### config.mk
export PLATFORM = ihp-sg13g2
export DESIGN_NAME = fetch_sequencer
export DESIGN_NICKNAME = d
export VERILOG_FILES = /design/src/rtl/fetch_sequencer_pkg.sv /design/src/rtl/fetch_sequencer_hold_buffer.sv /design/src/rtl/fetch_sequencer.sv
export SDC_FILE = /design/constraint.sdc
export NUM_CORES = 1
export LEC_CHECK = 0
export ABC_AREA = 1
export BUFFER_PORTS_ARGS = -buffer_cell sg13g2_buf_4
export CORE_UTILIZATION = 50
export CTS_CLUSTER_SIZE = 7
export DETAILED_ROUTE_END_ITERATION = 8
export GPL_ROUTABILITY_DRIVEN = 0
export HOLD_SLACK_MARGIN = 0.08
export PLACE_DENSITY = 0.74
export SYNTH_ARGS = -nofsm -noshare
export SYNTH_HDL_FRONTEND = slang
export SYNTH_HIERARCHICAL = 1
export SYNTH_SLANG_ARGS = --single-unit
### constraint.sdc
create_clock -name clock -period 2.4 [get_ports clock]
set_clock_uncertainty 0.15 [all_clocks]
set_input_delay 0.12 -clock clock [delete_from_list [all_inputs] [get_ports clock]]
set_output_delay 0.12 -clock clock [all_outputs]
set_load 0.02 [all_outputs]
### src/rtl/fetch_sequencer_pkg.sv
// Shared types and helpers for the MUSA instruction-fetch stage.
// Holds the sequencer state encoding, fetch constants and the PC legality check.
package musa_if_pkg;

    typedef enum logic [1:0] {
        ST_FILL  = 2'd0,
        ST_RUN   = 2'd1,
        ST_HOLD  = 2'd2,
        ST_FAULT = 2'd3
    } fetch_state_e;

    localparam logic [31:0] IF_NOP    = 32'h0000_0000;
    localparam logic [31:0] IF_PC_INC = 32'd4;

    // A PC is fetchable when it is word-aligned and its word index lies inside the memory.
    function automatic logic pc_in_range(input logic [31:0] pc, input int unsigned depth);
        return (pc[1:0] == 2'b00) && ((pc >> 2) < depth);
    endfunction

endpackage

### src/rtl/fetch_sequencer_hold_buffer.sv
// One-entry instruction/PC holding register for the fetch stage.
// Captures the live memory word and its PC on load; sel picks held versus live values.
module fetch_hold_buffer
    import musa_if_pkg::*;
(
    input  logic        clock,
    input  logic        reset,
    input  logic        load_i,
    input  logic        sel_i,
    input  logic [31:0] live_instr_i,
    input  logic [31:0] live_pc_i,
    output logic [31:0] instr_o,
    output logic [31:0] pc_o
);

    logic [31:0] hold_instr_q, hold_instr_d;
    logic [31:0] hold_pc_q, hold_pc_d;

    always_comb begin
        hold_instr_d = hold_instr_q;
        hold_pc_d    = hold_pc_q;
        if (load_i) begin
            hold_instr_d = live_instr_i;
            hold_pc_d    = live_pc_i;
        end
    end

    always_ff @(posedge clock or posedge reset) begin
        if (reset) begin
            hold_instr_q <= IF_NOP;
            hold_pc_q    <= '0;
        end else begin
            hold_instr_q <= hold_instr_d;
            hold_pc_q    <= hold_pc_d;
        end
    end

    assign instr_o = sel_i ? hold_instr_q : live_instr_i;
    assign pc_o    = sel_i ? hold_pc_q    : live_pc_i;

endmodule

### src/rtl/fetch_sequencer.sv
// IF-stage fetch controller: drives the registered instruction memory, pairs returned
// words with their PC, holds one instruction under stall, and applies redirects/faults.
module fetch_sequencer
    import musa_if_pkg::*;
#(
    parameter int unsigned MEM_DEPTH = 32,
    parameter logic [31:0] RESET_PC  = 32'h0000_0000
) (
    input  logic        clock,
    input  logic        reset,
    input  logic        stall_i,
    input  logic        redirect_valid_i,
    input  logic [31:0] redirect_pc_i,
    output logic [31:0] imem_addr_o,
    input  logic [31:0] imem_data_i,
    output logic        valid_o,
    output logic [31:0] instr_o,
    output logic [31:0] pc_o,
    output logic        fault_o,
    output logic [31:0] fault_pc_o
);

    fetch_state_e state_q, state_d;
    logic [31:0]  pc_q, pc_d;
    logic [31:0]  out_pc_q, out_pc_d;
    logic [31:0]  fault_pc_q, fault_pc_d;
    logic         hold_load;
    logic         hold_sel;
    logic         consume;
    logic         advance;
    logic [31:0]  buf_instr;
    logic [31:0]  buf_pc;

    assign valid_o  = (state_q == ST_RUN) || (state_q == ST_HOLD);
    assign hold_sel = (state_q == ST_HOLD);
    assign consume  = valid_o && !stall_i;
    // FILL always moves forward; the memory word for pc_q arrives on the next cycle.
    assign advance  = (state_q == ST_FILL) || consume;

    always_comb begin
        state_d    = state_q;
        pc_d       = pc_q;
        out_pc_d   = out_pc_q;
        fault_pc_d = fault_pc_q;
        hold_load  = 1'b0;
        if (redirect_valid_i) begin
            if (pc_in_range(redirect_pc_i, MEM_DEPTH)) begin
                pc_d    = redirect_pc_i;
                state_d = ST_FILL;
            end else begin
                fault_pc_d = redirect_pc_i;
                state_d    = ST_FAULT;
            end
        end else if ((state_q == ST_RUN) && stall_i) begin
            hold_load = 1'b1;
            state_d   = ST_HOLD;
        end else if (advance) begin
            if (pc_in_range(pc_q, MEM_DEPTH)) begin
                out_pc_d = pc_q;
                pc_d     = pc_q + IF_PC_INC;
                state_d  = ST_RUN;
            end else begin
                fault_pc_d = pc_q;
                state_d    = ST_FAULT;
            end
        end
    end

    always_ff @(posedge clock or posedge reset) begin
        if (reset) begin
            state_q    <= ST_FILL;
            pc_q       <= RESET_PC;
            out_pc_q   <= RESET_PC;
            fault_pc_q <= '0;
        end else begin
            state_q    <= state_d;
            pc_q       <= pc_d;
            out_pc_q   <= out_pc_d;
            fault_pc_q <= fault_pc_d;
        end
    end

    fetch_hold_buffer u_hold (
        .clock        (clock),
        .reset        (reset),
        .load_i       (hold_load),
        .sel_i        (hold_sel),
        .live_instr_i (imem_data_i),
        .live_pc_i    (out_pc_q),
        .instr_o      (buf_instr),
        .pc_o         (buf_pc)
    );

    assign instr_o     = valid_o ? buf_instr : IF_NOP;
    assign pc_o        = buf_pc;
    assign fault_o     = (state_q == ST_FAULT);
    assign fault_pc_o  = fault_pc_q;
    assign imem_addr_o = fault_o ? 32'h0 : {2'b00, pc_q[31:2]};

endmodule

==> run_results.csv, run 1 <==
group,metric,value,unit
global_routing,grt_overflow,0,
sta,min_period,2.12,ns
clock_network,cts_max_level,5,
status,violations,"max-fanout violations",
job,maxCapViolations,0,
synth,synth_top_area_share,50.5,%
synth,netlist_top_cells_area,"dfrbpq_1 51%, nand2_1 25%, buf_8 5.3%",
final_layout,final_cell_mix,"533 x nand2_1, 196 x buf_4, 162 x dfrbpq_1",
placement,dp_hpwl,26700,µm
detailed_routing,vias_per_cell,5.43,
detailed_routing,drt-metal2-wl,19400,µm
synth,syn_area_per_cell,14.3,µm²
detailed_routing,via_count,7986,
critical_path,critPathLaunchType,"input port",
power,clkPwrFrac,39.9,%
power,p_switching,1.22,mW
die,die_h,212,µm
detailed_routing,postRouteAntennaNets,0,
clock_network,clock_sinks,162,
die,die-area,45100,µm²
power,p_leak,776,nW
clock_network,clk_pin_slew,0.03,ns
synth,ys_seq_elements,162,
global_routing,grt_usage,10.7,%
final_layout,area_delta_synth_final,34.0,%
detailed_routing,metal4_length,1060,µm
die,start_util,51.2,%
die,placement_rows,46,
power,switching_share,17.1,%
sta,hold_viol_final,0,
power,power_frac_seq,51.3,%
detailed_routing,wl_per_cell,24.2,µm
placement,pre_cts_slack,0.533,ns
clock_network,numCtsBuffers,49,
power,p_int,5.93,mW
detailed_routing,wirelength,35600,µm
global_routing,grt_max_degree,17,
die,core_area,30700,µm²
critical_path,worst_path_most_repeated_cell,"dlygate4sd3_1",
sta,fin_crit_sh,88.2,%
power,combPwrFrac,8.7,%
die,chipWidth,212,µm
sta,layout_setup_ws,0.283,ns
detailed_routing,drt_pass1_iterations,5,
detailed_routing,drc,0,
sta,drv_fanout,1,
die,io_pins,198,
sta,drv_slew,0,
synth,yosysSeqAreaShare,50.5,%
synth,syn_inst,1095,
global_routing,grt_pass1_wl,55900,µm
placement,io_buffers,195,
die,n_tap_cell,0,
critical_path,worst_ep_arrival_time,2.22,ns
sta,max_freq,472,MHz
critical_path,worstSetupPathType,"input port to flop",
sta,tns,0,ns
critical_path,crit_path_end_kind,"flop",
power,peakVddDrop,0.00913,V
power,powerDensity,340,nW/µm²
critical_path,crit_fanout,8,
synth,syn-cell-area,15700,µm²
sta,rsz0062_at_grt,"false",
status,outcome,"finished with violations",
critical_path,path_cells,"dlygate4sd3_1 -> buf_4 -> buf_1 -> buf_1 -> nor2_1 -> nand2_1 -> dlygate4sd3_1 -> nand2_1 -> dlygate4sd3_1",
clock_network,cts_buffer_depth,3,
critical_path,slowest_delay,0.42,ns
final_layout,final_nets,1538,
global_routing,antenna_found_initial,0,
critical_path,cp.required,2.51,ns
critical_path,crit_slowest_cell,"dlygate4sd3_1",
sta,setup_viol,0,
final_layout,layout_commonest_cell,"nand2_1",
final_layout,antenna_cells,0,
synth,synth_top_cell_by_area,"dfrbpq_1",
placement,dpl.cell_count,1340,
clock_network,cts_tree,"built",
synth,synth_cell_types,23,
clock_network,root_buffer,"buf_8",
clock_network,clk_latency,0.37,ns
worst_hold_path,min-delay-path-class,"flop to flop",
detailed_routing,wl_metal3,15200,µm
detailed_routing,drtIter0Drc,375,
sta,slew_headroom,83.0,%
synth,synth_warnings,4,
final_layout,fin_cells,1470,
global_routing,grt_pass1_vias,8244,
final_layout,drive_above_1_share,19.3,%
sta,worst_pin_slew,0.427,ns
## through the flow
stage | util (%) | cell area (µm²) | power [mW] | hold WS, ns
finish | 68.5 | 21100 | 7.15 | 0.133
global route | 68.5 | 21100 | 7.35 | 0.103
CTS | 68.5 | 21100 | 7.17 | 0.128
detailed placement | 59.4 | 18200 | 4.25 | 0.128
global placement | 59.4 | 18200 | 4.24 | 0.125
floorplan | - | 15700 | 4.00 | 0.0728
## Yosys cell counts
cell type and instances:
a21oi_1 7, and2_1 3, buf_1 17, buf_16 2, buf_2 4, buf_4 2
buf_8 35, dfrbpq_1 162, inv_1 52, inv_4 3, nand2_1 533, nand2_2 9
nand2b_1 2, nand3_1 45, nand3b_1 1, nand4_1 1, nor2_1 93, nor2_2 25
nor2b_1 61, nor3_1 1, o21ai_1 35, tielo 1, xnor2_1 1
## routing by layer
metal | vias up | share of wire [%] | global-route usage [%]
Metal1 | 4198 | - | -
Metal3 | 195 | 43 | 15.9
Metal2 | 3593 | 54 | 27.8
Metal4 | 0 | 3.0 | 0.324
Metal5 | - | 0 | 0
## final timing paths
path	start	to	slack (ns)	cells past startpoint
max	redirect_valid_i	u_hold/hold_instr_q[26]	0.28	9
min	out_pc_q[24]	out_pc_q[24]	0.13	1
max reg2reg	state_q[1]	u_hold/hold_instr_q[26]	0.49	7
min reg2reg	out_pc_q[24]	out_pc_q[24]	0.13	1
max in group asynchronous	reset	out_pc_q[2]	1.09	6
min in group asynchronous	reset	u_hold/hold_pc_q[21]	0.36	3
## flip-flops by register name (all words and copies together) (netlist names)
signal / cells
fault_pc_o: 32
out_pc_q: 32
pc_q: 32
state_q: 2
u_hold/hold_instr_q: 32
u_hold/hold_pc_q: 32
## area by class of cell
cell class	instances	area, µm²
timing repair buffer	383	4920
fill	1487	9660
inverter	55	316
tie	2	14.5
clock buffer	49	1500
multi-input combinational	817	6350
clock inverter	2	10.9
sequential	162	7940
## critical path: cells and delay by family
family	cells	cell delay [ns]
AND/OR/NAND/NOR	3	0.53
buffers and inverters	6	1.56
## power groups by stage
stage / clock network [mW] / logic [mW] / registers [mW]
global placement: 0 / 0.542 / 3.70
floorplan: 0 / 0.266 / 3.74
global route: 3.00 / 0.676 / 3.68
detailed placement: 0 / 0.548 / 3.70
CTS: 2.87 / 0.624 / 3.67
finish: 2.86 / 0.625 / 3.67
## cells by family (layout without fill, tap and decap cells)
kind of cell | after synthesis | in the layout | share of synthesized area, %
AO/OA/AOI/OAI | 42 | 42 | 2.42
other | 1 | 2 | 0.0462
flip-flops | 162 | 162 | 50.5
buffers and inverters | 115 | 489 | 9.04
XOR/XNOR | 1 | 1 | 0.0924
AND/OR/NAND/NOR | 774 | 774 | 37.9
## timing repair
action	in CTS	in global routing
hold buffers	79	0
hold endpoints to repair	91	0
endpoints found under the setup margin	0	0
resized for setup	0	0
setup buffers	0	0
No activity file was read; power rests on OpenSTA's default activity.
==> run 2: changes to the inputs <==
--- a/config.mk
+++ b/config.mk
@@ -13,6 +13,7 @@
 export GPL_ROUTABILITY_DRIVEN = 0
 export HOLD_SLACK_MARGIN = 0.08
 export PLACE_DENSITY = 0.74
+export SLEW_MARGIN = 5
 export SYNTH_ARGS = -nofsm -noshare
 export SYNTH_HDL_FRONTEND = slang
 export SYNTH_HIERARCHICAL = 1
==> constraint.sdc (replaced) <==
create_clock -name clock -period 2.4 [get_ports clock]
set_clock_uncertainty 0.15 [all_clocks]
set_input_delay 0.12 -clock clock [delete_from_list [all_inputs] [get_ports clock]]
set_output_delay 0.12 -clock clock [all_outputs]
set_load 0.005 [all_outputs]
==> run_results.csv, run 2 (same netlist as run 1, synthesis figures left out) <==
group,metric,value,unit
clock_network,cts_max_level,5,
global_routing,grt_usage,10.3,%
clock_network,root_buffer,"buf_8",
sta,setup_viol,0,
final_layout,drive_above_1_share,19.5,%
detailed_routing,wirelength,34800,µm
critical_path,worstSetupPathType,"flop to output port",
global_routing,grt_pass1_vias,8128,
global_routing,grt_pass1_wl,54100,µm
critical_path,crit_fanout,8,
power,peakVddDrop,0.0264,V
critical_path,rrSetupSlack,0.59,ns
job,maxCapViolations,0,
sta,hold_viol_final,0,
global_routing,antenna_found_initial,0,
final_layout,area_delta_synth_final,33.0,%
die,die-area,45100,µm²
die,n_tap_cell,0,
detailed_routing,drc,0,
die,chipWidth,212,µm
critical_path,crit_family,"buffers and inverters",
critical_path,path_cells,"inv_1 -> nor2_1 -> buf_1 -> buf_1 -> buf_1 -> nand2_1 -> nand2_1 -> nor2b_1 -> buf_4",
critical_path,crit_slowest_cell,"nor2_1",
critical_path,worst_path_most_repeated_cell,"buf_1",
clock_network,cts_tree,"built",
final_layout,final_nets,1527,
detailed_routing,wl_per_cell,23.8,µm
power,p_leak,785,nW
sta,max_freq,467,MHz
sta,min_period,2.14,ns
critical_path,worstSetupStartpoint,"state_q[1]",
clock_network,numCtsBuffers,49,
power,power.total,7.07,mW
critical_path,reg2reg_to,"out_pc_q[22]",
sta,worst_pin_slew,0.500,ns
global_routing,grt_overflow,0,
sta,drv_fanout,1,
final_layout,antenna_cells,0,
critical_path,reg2reg_from,"pc_q[19]",
detailed_routing,drt_pass1_iterations,5,
critical_path,cp.depth,9,
clock_network,postCtsSetupBuffers,0,
clock_network,clk_pin_slew,0.03,ns
critical_path,critPathLaunchType,"flop",
clock_network,cts_resized,0,
detailed_routing,postRouteAntennaNets,0,
sta,fin_crit_sh,89.1,%
detailed_routing,vias_per_cell,5.43,
die,start_util,51.2,%
critical_path,worst_ep_arrival_time,1.87,ns
status,violations,"max-fanout violations",
worst_hold_path,min-delay-path-class,"flop to flop",
detailed_routing,via_count,7917,
clock_network,cts_buffer_depth,3,
die,core_area,30700,µm²
status,outcome,"finished with violations",
global_routing,grt_max_degree,17,
sta,rsz0062_at_grt,"false",
clock_network,clk_latency,0.37,ns
detailed_routing,drtIter0Drc,500,
placement,io_buffers,195,
die,io_pins,198,
critical_path,slowest_delay,0.33,ns
final_layout,final_cell_mix,"533 x nand2_1, 195 x buf_4, 162 x dfrbpq_1",
clock_network,clock_sinks,162,
sta,drv_slew,0,
critical_path,critPathCapture,"instr_o[29]",
critical_path,cp_num_buf_inv,5,
sta,tns,0,ns
die,placement_rows,46,
placement,dp_hpwl,26700,µm
critical_path,cp.required,2.13,ns
critical_path,r2r_cells,10,
die,die_h,212,µm
critical_path,crit_path_end_kind,"output port",
sta,slew_headroom,80.1,%
power,powerDensity,338,nW/µm²
final_layout,layout_commonest_cell,"nand2_1",
## run 2: where the power goes
part           switching (mW)  internal (mW)  total [mW]
clock network           0.863           1.98        2.84
logic                   0.255          0.301       0.556
registers              0.0219           3.65        3.67
## run 2: stage by stage
stage / instance area (µm²) / hold WS (ns) / std cells / utilization (%) / setup slack [ns]
after floorplan: 15700 / 0.0728 / 1096 / - / 0.234
after global placement: 18200 / 0.125 / 1337 / 59.3 / 0.631
after detailed placement: 18200 / 0.128 / 1337 / 59.3 / 0.606
after CTS: 20900 / 0.125 / 1459 / 68.0 / 0.266
after global routing: 20900 / 0.128 / 1459 / 68.0 / 0.0974
final: 20900 / 0.132 / 1459 / 68.0 / 0.261
## run 2: worst min-delay path, stage by stage (launching register included)
cell and delay [ns]:
dfrbpq_1 0.17, nand2_1 0.04, nand2_1 0.04
## run 2: area by class of cell
class	instances	area, µm²
inverters	55	316
repair buffers	372	4760
flip-flops and latches	162	7940
tie cells	2	14.5
multi-input cells	817	6350
clock inverters	2	10.9
clock buffers	49	1500
fillers	1500	9820
## run 2: worst min-delay path by stage
stage                            start                       to  slack (ns)  cells past startpoint
5_1_grt                imem_data_i[16]  u_hold/hold_instr_q[16]        0.13                      4
6_report       u_hold/hold_instr_q[15]  u_hold/hold_instr_q[15]        0.13                      2
3_3_place_gp      u_hold/hold_pc_q[28]     u_hold/hold_pc_q[28]        0.13                      2
3_5_place_dp      u_hold/hold_pc_q[24]     u_hold/hold_pc_q[24]        0.13                      2
2_1_floorplan           imem_data_i[0]   u_hold/hold_instr_q[0]        0.07                      2
4_1_cts                imem_data_i[14]  u_hold/hold_instr_q[14]        0.12                      4
## run 2: what timing repair did
action	CTS	global route
setup endpoints to repair	0	0
hold buffers	71	0
hold endpoints to repair	83	0
## run 2: metal layers
layer	vias up	GRT usage, %	routed length [µm]
Metal4	5	0.373	1320
Metal5	-	0	12
Metal2	3545	26.3	18600
Metal3	178	15.7	14900
Metal1	4189	-	-
==> run 3: changes to the inputs <==
==> constraint.sdc (replaced) <==
create_clock -name clock -period 2.8 [get_ports clock]
set_clock_uncertainty 0.15 [all_clocks]
set_input_delay 0.14 -clock clock [delete_from_list [all_inputs] [get_ports clock]]
set_output_delay 0.14 -clock clock [all_outputs]
set_load 0.005 [all_outputs]
==> run_results.csv, run 3 (same netlist as run 1, synthesis figures left out) <==
group,metric,value,unit
status,outcome,"finished with violations",
status,violations,"max-fanout violations",
detailed_routing,drtIter0Drc,350,
power,powerDensity,291,nW/µm²
critical_path,cp.required,2.90,ns
detailed_routing,via_count,7906,
placement,dp_hpwl,27000,µm
die,chipWidth,212,µm
clock_network,cts_max_level,5,
global_routing,grt_pass1_vias,8080,
die,placement_rows,46,
clock_network,clock_sinks,162,
sta,tns,0,ns
die,start_util,51.2,%
clock_network,numCtsBuffers,49,
final_layout,layout_commonest_cell,"nand2_1",
final_layout,antenna_cells,0,
die,io_pins,198,
power,switching_share,16.4,%
clock_network,cts_buffer_depth,3,
critical_path,crit_path_end_kind,"flop",
critical_path,critPathLaunchType,"input port",
placement,dpl.cell_count,1335,
power,p_switching,0.995,mW
detailed_routing,vias_per_cell,5.43,
final_layout,area_delta_synth_final,32.9,%
clock_network,cts_resized,0,
power,clkPwrFrac,40.3,%
sta,rsz0062_at_grt,"false",
final_layout,final_cell_mix,"533 x nand2_1, 195 x buf_4, 162 x dfrbpq_1",
critical_path,worstSetupPathType,"input port to flop",
clock_network,root_buffer,"buf_8",
placement,pre_cts_slack,0.835,ns
final_layout,fin_cells,1457,
critical_path,worst_ep_arrival_time,2.56,ns
power,power.total,6.07,mW
die,die-area,45100,µm²
global_routing,grt_max_degree,17,
global_routing,grt_usage,10.5,%
power,peakVddDrop,0.0124,V
critical_path,crit_slowest_cell,"dlygate4sd3_1",
detailed_routing,drc,0,
sta,fin_crit_sh,87.7,%
global_routing,grt_pass1_wl,55100,µm
worst_hold_path,min-delay-path-class,"flop to flop",
final_layout,final_nets,1525,
sta,worst_pin_slew,0.365,ns
sta,drv_fanout,1,
critical_path,slowest_delay,0.40,ns
global_routing,grt_overflow,0,
clock_network,clk_latency,0.37,ns
detailed_routing,wl_per_cell,24.2,µm
power,power_frac_seq,51.8,%
sta,slew_headroom,85.5,%
sta,layout_setup_ws,0.345,ns
sta,max_freq,407,MHz
clock_network,cts_tree,"built",
power,p_int,5.08,mW
sta,drv_slew,0,
critical_path,path_cells,"dlygate4sd3_1 -> buf_4 -> nor2_1 -> nand2_1 -> dlygate4sd3_1 -> nor2_2 -> nand2_2 -> dlygate4sd3_1 -> nor2_2 -> nor2_1 -> nand2_2 -> buf_1 -> buf_1 -> buf_1 -> nand2_1 -> nand2_1",
final_layout,drive_above_1_share,19.3,%
final_layout,fillers,1480,
placement,place_area,18200,µm²
job,maxCapViolations,0,
sta,setup_viol,0,
detailed_routing,postRouteAntennaNets,0,
global_routing,antenna_found_initial,0,
die,n_tap_cell,0,
critical_path,crit_fanout,8,
clock_network,clk_pin_slew,0.03,ns
die,core_area,30700,µm²
sta,hold_viol_final,0,
sta,min_period,2.46,ns
detailed_routing,wirelength,35300,µm
placement,io_buffers,195,
detailed_routing,drt_pass1_iterations,4,
power,p_leak,789,nW
power,combPwrFrac,7.9,%
final_layout,post-route-cell-area,20900,µm²
die,die_h,212,µm
## run 3: cell types whose count changed in the layout (fill, tap and decap cells not counted), sizes merged
cell	change
buf	-2
## run 3: worst max-delay path: cells and delay by family
family        cells  cell delay (ns)
simple gates      9             0.62
buf+inv           7             1.79
## run 3: power by group through the flow
stage | registers (mW) | clock network (mW) | logic (mW)
after floorplan | 3.18 | 0 | 0.201
after global routing | 3.15 | 2.59 | 0.520
after global placement | 3.17 | 0 | 0.409
final | 3.15 | 2.45 | 0.477
after detailed placement | 3.17 | 0 | 0.414
after CTS | 3.15 | 2.47 | 0.477
## run 3: path summary, 6_finish.rpt
check | start | endpoint | slack [ns] | depth (start not counted)
worst max-delay path | redirect_pc_i[25] | fault_pc_o[13] | 0.34 | 16
worst min-delay path | u_hold/hold_instr_q[30] | u_hold/hold_instr_q[30] | 0.13 | 2
worst max register to register | pc_q[19] | out_pc_q[11] | 0.99 | 11
worst min register to register | u_hold/hold_instr_q[30] | u_hold/hold_instr_q[30] | 0.13 | 2
max in group asynchronous | reset | out_pc_q[2] | 1.36 | 6
min in group asynchronous | reset | u_hold/hold_instr_q[25] | 0.35 | 3
## run 3: cell type report
cell class | count | area [µm²] | share of cell area, %
clock buffers | 49 | 1500 | 7.21
clock inverters | 2 | 10.9 | 0.0522
inverters | 55 | 316 | 1.51
multi-input cells | 817 | 6350 | 30.4
flip-flops and latches | 162 | 7940 | 38.0
tie cells | 2 | 14.5 | 0.0695
repair buffers | 370 | 4740 | 22.7
## run 3: layer usage
layer   share of wire [%]  GRT usage [%]  routed length [µm]
Metal4                2.6          0.128                 924
Metal5                  0              0                   0
Metal2                 55           27.1               19300
Metal3                 43           16.1               15100
## run 3: per-stage QoR
step	utilization (%)	hold WS, ns
after global routing	68.0	0.144
after global placement	59.3	0.124
after floorplan	-	0.0928
after CTS	68.0	0.115
after detailed placement	59.3	0.128
final	68.0	0.133
## run 3: timing repair
action,CTS,global route
setup buffers,0,0
endpoints found under the hold margin,85,0
hold buffers,71,0
